==> src/rtl/camac_dataway_cycle_gen.sv <==
// Single CAMAC dataway cycle generator: one valid/ready command -> fixed-timing NAF/B/S1/S2 cycle -> Q/X/read-data response.
// Define CAMAC_NEG_LOGIC_EN for a negative-logic dataway (camac_* outputs and camac_r/q/x inverted, camac_w_oe unchanged).
module camac_dataway_cycle_gen #(
  parameter int unsigned SETUP_CLKS = 20,
  parameter int unsigned S1_CLKS    = 5,
  parameter int unsigned GAP_CLKS   = 5,
  parameter int unsigned S2_CLKS    = 5,
  parameter int unsigned HOLD_CLKS  = 15
) (
  input  logic        clk,
  input  logic        rst_n,
  input  logic        cmd_valid,
  output logic        cmd_ready,
  input  logic [4:0]  cmd_n,
  input  logic [3:0]  cmd_a,
  input  logic [4:0]  cmd_f,
  input  logic [23:0] cmd_wdata,
  output logic        rsp_valid,
  output logic [23:0] rsp_rdata,
  output logic        rsp_q,
  output logic        rsp_x,
  output logic        rsp_err,
  output logic [23:0] camac_n,
  output logic [3:0]  camac_a,
  output logic [4:0]  camac_f,
  output logic        camac_b,
  output logic        camac_s1,
  output logic        camac_s2,
  output logic [23:0] camac_w,
  output logic        camac_w_oe,
  input  logic [23:0] camac_r,
  input  logic        camac_q,
  input  logic        camac_x
);

  localparam int unsigned MAX_01  = (SETUP_CLKS > S1_CLKS) ? SETUP_CLKS : S1_CLKS;
  localparam int unsigned MAX_012 = (MAX_01 > GAP_CLKS) ? MAX_01 : GAP_CLKS;
  localparam int unsigned MAX_03  = (MAX_012 > S2_CLKS) ? MAX_012 : S2_CLKS;
  localparam int unsigned MAX_CLKS = (MAX_03 > HOLD_CLKS) ? MAX_03 : HOLD_CLKS;
  localparam int unsigned CNT_W   = (MAX_CLKS > 1) ? $clog2(MAX_CLKS) : 1;
  localparam int unsigned DW      = 24;

`ifdef CAMAC_NEG_LOGIC_EN
  localparam logic NEG = 1'b1;
`else
  localparam logic NEG = 1'b0;
`endif

  if (SETUP_CLKS < 1 || S1_CLKS < 1 || GAP_CLKS < 1 || S2_CLKS < 1 || HOLD_CLKS < 1) begin : g_bad_param
    $error("camac_dataway_cycle_gen: every stage length must be >= 1");
  end

  typedef enum logic [2:0] {
    S_IDLE, S_SETUP, S_STB1, S_GAP, S_STB2, S_HOLD, S_RESP
  } state_e;

  state_e           state_q, state_d;
  logic [CNT_W-1:0] cnt_q, cnt_d;

  // Latched command
  logic [4:0]    n_q, n_d;
  logic [3:0]    a_q, a_d;
  logic [4:0]    f_q, f_d;
  logic [DW-1:0] wdata_q, wdata_d;

  // Dataway inputs captured at the end of S1 (logical polarity)
  logic [DW-1:0] smp_r_q, smp_r_d;
  logic          smp_q_q, smp_q_d;
  logic          smp_x_q, smp_x_d;

  logic          cmd_ready_q, cmd_ready_d;
  logic          rsp_valid_q, rsp_valid_d;
  logic [DW-1:0] rsp_rdata_q, rsp_rdata_d;
  logic          rsp_q_q, rsp_q_d;
  logic          rsp_x_q, rsp_x_d;
  logic          rsp_err_q, rsp_err_d;

  // Dataway outputs stored at their physical level
  logic [DW-1:0] camac_n_q, camac_n_d;
  logic [3:0]    camac_a_q, camac_a_d;
  logic [4:0]    camac_f_q, camac_f_d;
  logic          camac_b_q, camac_b_d;
  logic          camac_s1_q, camac_s1_d;
  logic          camac_s2_q, camac_s2_d;
  logic [DW-1:0] camac_w_q, camac_w_d;
  logic          camac_w_oe_q, camac_w_oe_d;

  logic          active;
  logic          legal_n;
  logic          is_read;
  logic          is_write;

  always_comb begin
    state_d      = state_q;
    cnt_d        = cnt_q;
    n_d          = n_q;
    a_d          = a_q;
    f_d          = f_q;
    wdata_d      = wdata_q;
    smp_r_d      = smp_r_q;
    smp_q_d      = smp_q_q;
    smp_x_d      = smp_x_q;
    rsp_rdata_d  = rsp_rdata_q;
    rsp_q_d      = rsp_q_q;
    rsp_x_d      = rsp_x_q;
    rsp_err_d    = rsp_err_q;
    active       = 1'b0;
    legal_n      = 1'b0;
    is_read      = 1'b0;
    is_write     = 1'b0;

    case (state_q)
      S_IDLE: begin
        if (cmd_valid && cmd_ready_q) begin
          n_d     = cmd_n;
          a_d     = cmd_a;
          f_d     = cmd_f;
          wdata_d = cmd_wdata;
          if (cmd_n >= 5'd1 && cmd_n <= 5'd24) begin
            state_d = S_SETUP;
            cnt_d   = CNT_W'(SETUP_CLKS - 1);
          end else begin
            state_d = S_RESP;
          end
        end
      end
      S_SETUP: begin
        if (cnt_q == '0) begin
          state_d = S_STB1;
          cnt_d   = CNT_W'(S1_CLKS - 1);
        end else begin
          cnt_d = cnt_q - CNT_W'(1);
        end
      end
      S_STB1: begin
        // Q/X/R are taken on the edge that closes the last S1 cycle
        if (cnt_q == '0) begin
          state_d = S_GAP;
          cnt_d   = CNT_W'(GAP_CLKS - 1);
          smp_q_d = camac_q ^ NEG;
          smp_x_d = camac_x ^ NEG;
          smp_r_d = (f_q[4:3] == 2'b00) ? (camac_r ^ {DW{NEG}}) : '0;
        end else begin
          cnt_d = cnt_q - CNT_W'(1);
        end
      end
      S_GAP: begin
        if (cnt_q == '0) begin
          state_d = S_STB2;
          cnt_d   = CNT_W'(S2_CLKS - 1);
        end else begin
          cnt_d = cnt_q - CNT_W'(1);
        end
      end
      S_STB2: begin
        if (cnt_q == '0) begin
          state_d = S_HOLD;
          cnt_d   = CNT_W'(HOLD_CLKS - 1);
        end else begin
          cnt_d = cnt_q - CNT_W'(1);
        end
      end
      S_HOLD: begin
        if (cnt_q == '0) begin
          state_d = S_RESP;
          cnt_d   = '0;
        end else begin
          cnt_d = cnt_q - CNT_W'(1);
        end
      end
      S_RESP:  state_d = S_IDLE;
      default: state_d = S_IDLE;
    endcase

    // Registered outputs follow the state being entered
    active   = (state_d == S_SETUP) || (state_d == S_STB1) || (state_d == S_GAP) ||
               (state_d == S_STB2)  || (state_d == S_HOLD);
    legal_n  = (n_d >= 5'd1) && (n_d <= 5'd24);
    is_read  = (f_d[4:3] == 2'b00);
    is_write = (f_d[4:3] == 2'b10);

    camac_b_d    = active ^ NEG;
    camac_s1_d   = (state_d == S_STB1) ^ NEG;
    camac_s2_d   = (state_d == S_STB2) ^ NEG;
    camac_n_d    = (active ? (DW'(1) << (n_d - 5'd1)) : '0) ^ {DW{NEG}};
    camac_a_d    = (active ? a_d : 4'h0) ^ {4{NEG}};
    camac_f_d    = (active ? f_d : 5'h0) ^ {5{NEG}};
    camac_w_d    = ((active && is_write) ? wdata_d : '0) ^ {DW{NEG}};
    camac_w_oe_d = active && is_write;

    cmd_ready_d = (state_d == S_IDLE);
    rsp_valid_d = (state_d == S_RESP);

    // Response fields change only when a response is issued
    if (state_d == S_RESP) begin
      rsp_err_d   = !legal_n;
      rsp_q_d     = legal_n && smp_q_q;
      rsp_x_d     = legal_n && smp_x_q;
      rsp_rdata_d = (legal_n && is_read) ? smp_r_q : '0;
    end
  end

  always_ff @(posedge clk or negedge rst_n) begin
    if (!rst_n) begin
      state_q      <= S_IDLE;
      cnt_q        <= '0;
      n_q          <= '0;
      a_q          <= '0;
      f_q          <= '0;
      wdata_q      <= '0;
      smp_r_q      <= '0;
      smp_q_q      <= 1'b0;
      smp_x_q      <= 1'b0;
      cmd_ready_q  <= 1'b0;
      rsp_valid_q  <= 1'b0;
      rsp_rdata_q  <= '0;
      rsp_q_q      <= 1'b0;
      rsp_x_q      <= 1'b0;
      rsp_err_q    <= 1'b0;
      camac_n_q    <= {DW{NEG}};
      camac_a_q    <= {4{NEG}};
      camac_f_q    <= {5{NEG}};
      camac_b_q    <= NEG;
      camac_s1_q   <= NEG;
      camac_s2_q   <= NEG;
      camac_w_q    <= {DW{NEG}};
      camac_w_oe_q <= 1'b0;
    end else begin
      state_q      <= state_d;
      cnt_q        <= cnt_d;
      n_q          <= n_d;
      a_q          <= a_d;
      f_q          <= f_d;
      wdata_q      <= wdata_d;
      smp_r_q      <= smp_r_d;
      smp_q_q      <= smp_q_d;
      smp_x_q      <= smp_x_d;
      cmd_ready_q  <= cmd_ready_d;
      rsp_valid_q  <= rsp_valid_d;
      rsp_rdata_q  <= rsp_rdata_d;
      rsp_q_q      <= rsp_q_d;
      rsp_x_q      <= rsp_x_d;
      rsp_err_q    <= rsp_err_d;
      camac_n_q    <= camac_n_d;
      camac_a_q    <= camac_a_d;
      camac_f_q    <= camac_f_d;
      camac_b_q    <= camac_b_d;
      camac_s1_q   <= camac_s1_d;
      camac_s2_q   <= camac_s2_d;
      camac_w_q    <= camac_w_d;
      camac_w_oe_q <= camac_w_oe_d;
    end
  end

  assign cmd_ready  = cmd_ready_q;
  assign rsp_valid  = rsp_valid_q;
  assign rsp_rdata  = rsp_rdata_q;
  assign rsp_q      = rsp_q_q;
  assign rsp_x      = rsp_x_q;
  assign rsp_err    = rsp_err_q;
  assign camac_n    = camac_n_q;
  assign camac_a    = camac_a_q;
  assign camac_f    = camac_f_q;
  assign camac_b    = camac_b_q;
  assign camac_s1   = camac_s1_q;
  assign camac_s2   = camac_s2_q;
  assign camac_w    = camac_w_q;
  assign camac_w_oe = camac_w_oe_q;

endmodule

==> config.mk <==
export PLATFORM = asap7
export DESIGN_NAME = camac_dataway_cycle_gen
export DESIGN_NICKNAME = d
export VERILOG_FILES = /design/src/rtl/camac_dataway_cycle_gen.sv
export SDC_FILE = /design/constraint.sdc
export NUM_CORES = 1
export LEC_CHECK = 0
export BUFFER_PORTS_ARGS = -buffer_cell BUFx2_ASAP7_75t_R
export CAP_MARGIN = 0
export CORE_ASPECT_RATIO = 1.4
export CORE_MARGIN = 1.2
export CORE_UTILIZATION = 25
export CORNER = TC
export CTS_CLUSTER_SIZE = 30
export DETAILED_ROUTE_END_ITERATION = 12
export SYNTH_ARGS = -nofsm -noshare
export SYNTH_HDL_FRONTEND = slang
export SYNTH_SLANG_ARGS = --single-unit
==> constraint.sdc <==
# times in ps, capacitances in fF
create_clock -name clk -period 330 [get_ports clk]
set_clock_uncertainty 5 [all_clocks]
set_input_delay 33 -clock clk [delete_from_list [all_inputs] [get_ports clk]]
set_output_delay 33 -clock clk [all_outputs]
set_load 0.5 [all_outputs]
==> results of run 1 <==
==> tightest hold or removal path: cells and delay by family <==
kind	cells	cell delay [ps]
buffers and inverters	4	91
==> per-layer routing <==
layer  track usage (%)  share of wire [%]
M5                2.08                3.9
M4                1.99                7.9
M3                11.7                 50
M6                   0                  0
M2                12.5                 38
M7                   0                  0
==> area by class of cell <==
cell class,count,area (um^2)
clock buffer,21,6.09
tie,162,7.09
sequential,162,61.4
tap,176,5.13
clock inverter,9,1.25
fill,1931,262
inverter,135,5.96
multi-input combinational,317,32.8
timing repair buffer,333,25.4
==> timing repair <==
action,4_1_cts,5_1_grt
resized for setup,0,2
setup endpoints to repair,0,44
hold buffers,138,6
setup buffers,0,3
endpoints found under the hold margin,121,6
==> registers in the layout, summed over array words and instances (netlist names), 3 cells and up <==
name,count
camac_w,24
n_q,5
rsp_rdata,24
cnt_q,5
camac_a,4
wdata_q,24
f_q,5
state_q,3
smp_r_q,24
camac_f,5
a_q,4
camac_n,24
==> how the worst min path moves through the flow <==
| stage | startpoint | to | slack, ps | depth (start not counted) |
|---|---|---|---|---|
| floorplan | rst_n | a_q[0] | 7 | 0 |
| global placement | rst_n | wdata_q[11] | 46 | 1 |
| detailed placement | rst_n | wdata_q[11] | 47 | 1 |
| CTS | camac_r[3] | smp_r_q[3] | 0.07 | 4 |
| global route | camac_r[1] | smp_r_q[1] | 2 | 4 |
| finish | rst_n | cnt_q[2] | 0.6 | 4 |
==> cell families (layout without fill, tap and decap cells) <==
family,after synthesis,in the layout,share of synthesized area [%]
and+or+nand+nor,192,192,17.2
AOI/OAI and AO/OA,124,124,14.1
xor gates and xnor gates,1,1,0.155
other,1,162,0.0423
DFF,162,162,59.4
buffers and inverters,170,498,9.07
==> report_power, final <==
| group | total (mW) | switching [mW] | leakage [nW] | internal, mW |
|---|---|---|---|---|
| Sequential | 0.400 | 0.00837 | 25.1 | 0.392 |
| Clock | 0.661 | 0.256 | 10.6 | 0.404 |
| Combinational | 0.201 | 0.104 | 69.7 | 0.0968 |
| Total | 1.26 | 0.369 | 105 | 0.893 |
==> cells in the final DEF (no fill, tap or decap), types with 27 or more instances in the layout <==
cell type / synthesis / routed
DFFASRHQNx1: 162 / 162
TIEHIx1: 1 / 162
OAI22x1: 27 / 27
AO21x1: 36 / 36
INVx1: 133 / 133
AND3x1: 51 / 51
NAND2x1: 36 / 36
AND2x2: 53 / 53
OA21x2: 35 / 35
BUFx2: 20 / 299
==> results.toml, run 1 <==
[run_status]
outcome = "complete, no violations"

[logic_synthesis]
async_flop_share_pct = 100
ys_types = 42
syn_avg_cell_area_um2 = 0.159
yosysMostFrequentCell = "DFFASRHQNx1"
synth-main-ff-cell = "DFFASRHQNx1"
seq_area_frac_synth_pct = 59.4
netlist_area_um2 = 103
yosysTopAreaCell = "DFFASRHQNx1"
syn_inst = 650
yosys_warnings = 1
synthTopCellsByCount = "DFFASRHQNx1, INVx1, AND2x2"
ys_ff_latch = 162
synthTopCellsByArea = "DFFASRHQNx1, INVx1, AND2x2"
synth_top_area_share_pct = 59.4

[critical_path]
cp.arrival_ps = 378
crit_path_cell_trace = "INVx1 -> BUFx3 -> AND4x1 -> OA22x2 -> OR5x1 -> BUFx10 -> OAI22x1"
critPathKind = "reg2reg"
worstReg2RegEnd = "rsp_rdata[19]"
cp-endpoint = "rsp_rdata[19]"
reg2regPathDepth = 7
worstSetupPathDepth = 7
start_kind = "flop"
critPathMaxStageDelay_ps = 63
slowest_stage = "DFFASRHQNx1"
startpoint = "cmd_ready"
r2r_setup_slack_ps = 2
path_max_fanout = 24
end_kind = "flop"
path_buf_inv = 3
reg2reg_from = "cmd_ready"
cp_top_family = "buffers and inverters"
cp.required_ps = 380

[detailed_routing]
viasPerCell = 5.67
route.m4.wl_um = 189
vias = 7460
routed_wl_um = 2410
wl_m2_um = 921
drc_errors = 0
drt_iter0_drc = 154
routedWlPerCell_um = 1.83
dr.pass1.iters = 3
drtAntennaViolNets = 0
wl_m3_um = 1200

[cts]
numCtsBuffers = 17
clockRootBuffer = "BUFx8"
cts_tree = "built"
cts.sink_count = 162
clock_path_buffers = 2
clk_pin_slew_ps = 13
insertion_delay_ps = 85
h-tree-depth = 4

[layout]
nNetsFinal = 1195
fin_util_pct = 35.7
syn_to_final_growth_pct = 40.4
final_area_um2 = 145
diodes = 0
fin_cells = 1315
layout-drive-gt1-share_pct = 42.2

[placement]
pre_cts_slack_ps = 2.96
placed_cells = 1138
gp_congestion = 0.538
placed_area_um2 = 127
dpl.hpwl_um = 1770
io_buffer_count = 156

[timing]
rsz0062_at_grt = "yes"
drv_slew = 0
relSlewSlack_pct = 46.2
hold_violations = 0
min_period_over_period_pct = 99.4
whs_ps = 0.575
fmax_mhz = 3050
layout_setup_ws_ps = 1.83
min_period_ps = 328
setup_viol = 0
tightest_slew_ps = 172
final.setup.tns_ps = 0

[die]
num_io_pins = 157
die-area_um2 = 518
die_x_um = 19.6
num_rows = 88
die_y_um = 26.5
initial_core_util_pct = 25.4
core_um2 = 407

[global_route]
grt_pass1_wl_um = 3780
grt_pass1_vias = 7195
grt-ovfl-total = 0
grt.total_usage_pct = 5.75
grt_max_degree = 73

[run]
cap_viol_max_count = 0

[pwr]
leakage_nw = 105
fin_total_pwr_mw = 1.26
ir_drop_mv = 4.80
powerDensity_mw_per_mm2 = 8700

[worst_hold_path]
hp-class = "in2async"
Note: power is estimated with default switching activity, not from simulation.
==> run 2, diff against run 1 <==
--- a/config.mk
+++ b/config.mk
@@ -7,12 +7,17 @@
 export LEC_CHECK = 0
 export BUFFER_PORTS_ARGS = -buffer_cell BUFx2_ASAP7_75t_R
 export CAP_MARGIN = 0
+export CELL_PAD_IN_SITES_DETAIL_PLACEMENT = 1
+export CELL_PAD_IN_SITES_GLOBAL_PLACEMENT = 1
 export CORE_ASPECT_RATIO = 1.4
 export CORE_MARGIN = 1.2
 export CORE_UTILIZATION = 25
 export CORNER = TC
 export CTS_CLUSTER_SIZE = 30
 export DETAILED_ROUTE_END_ITERATION = 12
+export HOLD_SLACK_MARGIN = 10.0
+export PLACE_DENSITY_LB_ADDON = 0.1
+export RECOVER_POWER = 50
 export SYNTH_ARGS = -nofsm -noshare
 export SYNTH_HDL_FRONTEND = slang
 export SYNTH_SLANG_ARGS = --single-unit
==> results.toml, run 2 (same netlist as run 1, synthesis figures left out) <==
[detailed_routing]
route.m4.wl_um = 147
drtAntennaViolNets = 0
wl_m2_um = 1100
routed_wl_um = 2680
viasPerCell = 5.63
drc_errors = 0
dr.pass1.iters = 3
routedWlPerCell_um = 1.97
wl_m3_um = 1340
drt_iter0_drc = 86
vias = 7624

[timing]
tightest_slew_ps = 228
hold_violations = 0
fmax_mhz = 3110
min_period_over_period_pct = 97.5
min_period_ps = 322
rsz0062_at_grt = "yes"
relSlewSlack_pct = 28.6
whs_ps = 13.7
layout_setup_ws_ps = 8.14
drv_slew = 0
setup_viol = 0

[run]
cap_viol_max_count = 0

[layout]
layout_common_cells = "BUFx2, DFFASRHQNx1, TIEHIx1, INVx1, AND2x2"
diodes = 0
layout-drive-gt1-share_pct = 44.7
syn_to_final_growth_pct = 44.2
final_area_um2 = 149
fin_util_pct = 36.7
nNetsFinal = 1233
nFillCells = 2501
final_common_cell = "BUFx2"

[cts]
clock_path_buffers = 2
h-tree-depth = 4
cts.sink_count = 162
clk_pin_slew_ps = 14
clockRootBuffer = "BUFx8"
numCtsBuffers = 17
insertion_delay_ps = 81
cts_tree = "built"

[pwr]
leakage_nw = 111
fin_total_pwr_mw = 1.28
powerDensity_mw_per_mm2 = 8590
ir_drop_mv = 4.55

[global_route]
grt-ovfl-total = 0
grt_pass1_wl_um = 4110
grt_max_degree = 48
grt.total_usage_pct = 6.34
grt_pass1_vias = 7509

[critical_path]
critPathKind = "reg2reg"
cp.arrival_ps = 373
path_max_fanout = 17
start_kind = "flop"
cp.required_ps = 381
r2r_setup_slack_ps = 8
end_kind = "flop"

[die]
die_x_um = 19.6
initial_core_util_pct = 25.4
die-area_um2 = 518
num_rows = 88
num_io_pins = 157
core_um2 = 407
die_y_um = 26.5

[run_status]
outcome = "complete, no violations"

[placement]
io_buffer_count = 156
dpl.hpwl_um = 1890
placed_area_um2 = 129
pre_cts_slack_ps = 5.43
gp_congestion = 0.536

[worst_hold_path]
hp-class = "in2reg"
-- run 2: cell count changes in the layout (fill, tap and decap cells not counted), moves of 4 or more --
cell and delta:
BUFx10 -4, BUFx2 +25, BUFx3 +10, BUFx6f +5, INVx4 +4, NAND2x1 -4
NAND2x2 +4
-- run 2: final timing paths --
path                                end  cells after the start       start
hold reg to reg            rsp_rdata[9]                      1  smp_r_q[9]
min in group asynchronous    wdata_q[6]                      5       rst_n
max in group asynchronous     rsp_valid                      5       rst_n
setup / recovery           rsp_rdata[0]                      7  state_q[0]
setup reg to reg           rsp_rdata[0]                      7  state_q[0]
hold / removal               smp_r_q[5]                      5  camac_r[5]
-- run 2: through the flow --
stage,TNS [ps],instances
2_1_floorplan,0,811
3_3_place_gp,0,1157
3_5_place_dp,0,1157
4_1_cts,0,1348
5_1_grt,-16.8,1355
6_report,0,1355
-- run 2: report_power, final --
| part | internal [mW] | switching (mW) | leakage, nW | total, mW |
|---|---|---|---|---|
| Clock | 0.391 | 0.273 | 10.5 | 0.664 |
| Sequential | 0.392 | 0.00864 | 25.1 | 0.401 |
| Combinational | 0.107 | 0.109 | 75.7 | 0.216 |
-- run 2: layout make-up --
class / instances / area, um^2 / area share [%]
clock buffers: 21 / 5.83 / 3.91
clock inverters: 11 / 1.97 / 1.32
well taps: 176 / 5.13 / 3.44
flip-flops and latches: 162 / 61.4 / 41.2
tie cells: 162 / 7.09 / 4.75
inverters: 135 / 5.98 / 4.01
repair buffers: 371 / 28.8 / 19.3
multi-input cells: 317 / 32.9 / 22.1
-- run 2: worst max-delay path, stage by stage, from the launching register on --
cell and delay [ps]:
DFFASRHQNx1 78, NAND3x2 23, BUFx6f 27, OA31x2 26, OA22x2 29, OR5x1 51, BUFx6f 33, OAI22x1 19
-- run 2: what timing repair did --
action                     CTS  global route
hold endpoints to repair   123             0
gates resized for setup      0            12
hold buffers               159             0
setup buffers                0             5
setup endpoints to repair    0            69
-- run 2: metal layers --
metal / track usage (%) / up-vias / share of wire, %
M4: 2.16 / 79 / 5.5
M3: 12.9 / 268 / 50
M6: 0 / 0 / 0
M5: 2.07 / 0 / 3.4
M7: 0 / - / 0
M1: - / 2949 / -
M2: 13.9 / 4328 / 41
==> run 3, diff against run 2 <==
--- a/config.mk
+++ b/config.mk
@@ -11,7 +11,7 @@
 export CELL_PAD_IN_SITES_GLOBAL_PLACEMENT = 1
 export CORE_ASPECT_RATIO = 1.4
 export CORE_MARGIN = 1.2
-export CORE_UTILIZATION = 25
+export CORE_UTILIZATION = 41
 export CORNER = TC
 export CTS_CLUSTER_SIZE = 30
 export DETAILED_ROUTE_END_ITERATION = 12
==> results.toml, run 3 (same netlist as run 1, synthesis figures left out) <==
[worst_hold_path]
hp-class = "in2reg"
hold_path_depth = 4
hold_start = "cmd_n[4]"
worstHoldEndpoint = "state_q[0]"

[placement]
io_buffer_count = 156
pre_cts_slack_ps = -1.69
dpl.hpwl_um = 1650
gp_congestion = 0.540

[detailed_routing]
dr.pass1.iters = 3
drt_iter0_drc = 180
routedWlPerCell_um = 1.84
vias = 7758
drtAntennaViolNets = 0
drc_errors = 0
viasPerCell = 5.80
routed_wl_um = 2460

[global_route]
grtUsagem2_pct = 18.2
grt-ovfl-total = 0
grt_pass1_vias = 7814
grt.total_usage_pct = 9.03
grt_use_m4_pct = 3.28
grt_pass1_wl_um = 3890
grt_max_degree = 55
grt_util_m3_pct = 19.8
top_usage_layer = "M3"

[critical_path]
reg2reg_from = "state_q[1]"
r2r_setup_slack_ps = 9
cp.arrival_ps = 379
critPathMaxStageDelay_ps = 77
path_buf_inv = 2
path_max_fanout = 18
crit_path_cell_trace = "NAND3x2 -> BUFx3 -> OA31x2 -> OA22x2 -> OR5x1 -> BUFx6f -> OAI22x1"
cp.required_ps = 388
worstReg2RegEnd = "rsp_rdata[16]"
reg2regPathDepth = 7
end_kind = "flop"
slowest_stage = "DFFASRHQNx1"
critPathKind = "reg2reg"
start_kind = "flop"
cp_top_family = "flip-flops"

[timing]
relSlewSlack_pct = 26.0
whs_ps = 15.5
final.setup.tns_ps = 0
tightest_slew_ps = 237
hold_violations = 0
min_period_over_period_pct = 97.4
setup_viol = 0
rsz0062_at_grt = "no"
drv_slew = 0
fmax_mhz = 3110
layout_setup_ws_ps = 8.57
min_period_ps = 321

[cts]
clockRootBuffer = "BUFx4"
cts_tree = "built"
numCtsBuffers = 17
cts.sink_count = 162
clock_path_buffers = 2
h-tree-depth = 4
clk_pin_slew_ps = 17
insertion_delay_ps = 86

[pwr]
leakage_nw = 110
ir_drop_mv = 3.14
powerDensity_mw_per_mm2 = 7620

[layout]
layout-drive-gt1-share_pct = 46.1
regArea_um2 = 61.4
layout_common_cells = "BUFx2, DFFASRHQNx1, TIEHIx1, INVx1, AND2x2"
final_common_cell = "BUFx2"
nNetsFinal = 1253
nFillCells = 1857
multiInputGateArea_um2 = 33.6
diodes = 0
syn_to_final_growth_pct = 42.7

[die]
die-area_um2 = 335
initial_core_util_pct = 41.6
core_um2 = 248
num_io_pins = 157
die_y_um = 21.2
num_rows = 69
die_x_um = 15.8

[run]
cap_viol_max_count = 0

[run_status]
outcome = "complete, no violations"
-- run 3: worst reg2reg max path, stage by stage, from the launching register on --
cell and delay, ps:
DFFASRHQNx1 77, NAND3x2 23, BUFx3 28, OA31x2 26, OA22x2 29, OR5x1 50
BUFx6f 30, OAI22x1 31
-- run 3: power by group --
group / internal, mW / total (mW) / switching, mW
Sequential: 0.390 / 0.400 / 0.00912
Combinational: 0.108 / 0.218 / 0.110
Clock: 0.255 / 0.507 / 0.253
Total: 0.753 / 1.12 / 0.371
-- run 3: worst max path at each step --
| stage | start | cells past startpoint | to |
|---|---|---|---|
| 6_report | state_q[1] | 7 | rsp_rdata[16] |
| 5_1_grt | state_q[0] | 8 | rsp_rdata[21] |
| 4_1_cts | state_q[2] | 8 | camac_w[8] |
| 3_5_place_dp | state_q[0] | 7 | camac_w[15] |
| 3_3_place_gp | state_q[0] | 7 | camac_w[19] |
| 2_1_floorplan | state_q[1] | 9 | rsp_rdata[0] |
-- run 3: through the flow --
step / util [%] / area [um^2] / cells / power [mW]
2_1_floorplan: - / 111 / 811 / 0.525
3_3_place_gp: 51.0 / 127 / 1109 / 0.578
3_5_place_dp: 51.0 / 127 / 1109 / 0.578
4_1_cts: 58.8 / 146 / 1331 / 1.12
5_1_grt: 59.4 / 148 / 1337 / 1.16
6_report: 59.4 / 148 / 1337 / 1.12
-- run 3: routing by layer --
metal  part of all wire [%]  routed length, um
M7                        0                  0
M6                        0                  0
M5                      3.2                 79
M4                      8.3                204
M3                       54               1330
M2                       34                840
-- run 3: what timing repair did --
action	in CTS	in global routing
cloned	0	3
hold endpoints to repair	155	1
setup buffers	2	3
pin swaps	0	2
setup endpoints to repair	24	43
gates resized for setup	0	25
hold buffers	188	1
-- run 3: layout make-up --
class,instances,area share [%]
well taps,138,2.73
tie cells,162,4.80
inverters,135,4.04
clock buffers,19,2.47
multi-input cells,317,22.7
flip-flops and latches,162,41.6
clock inverters,13,1.28
repair buffers,391,20.3
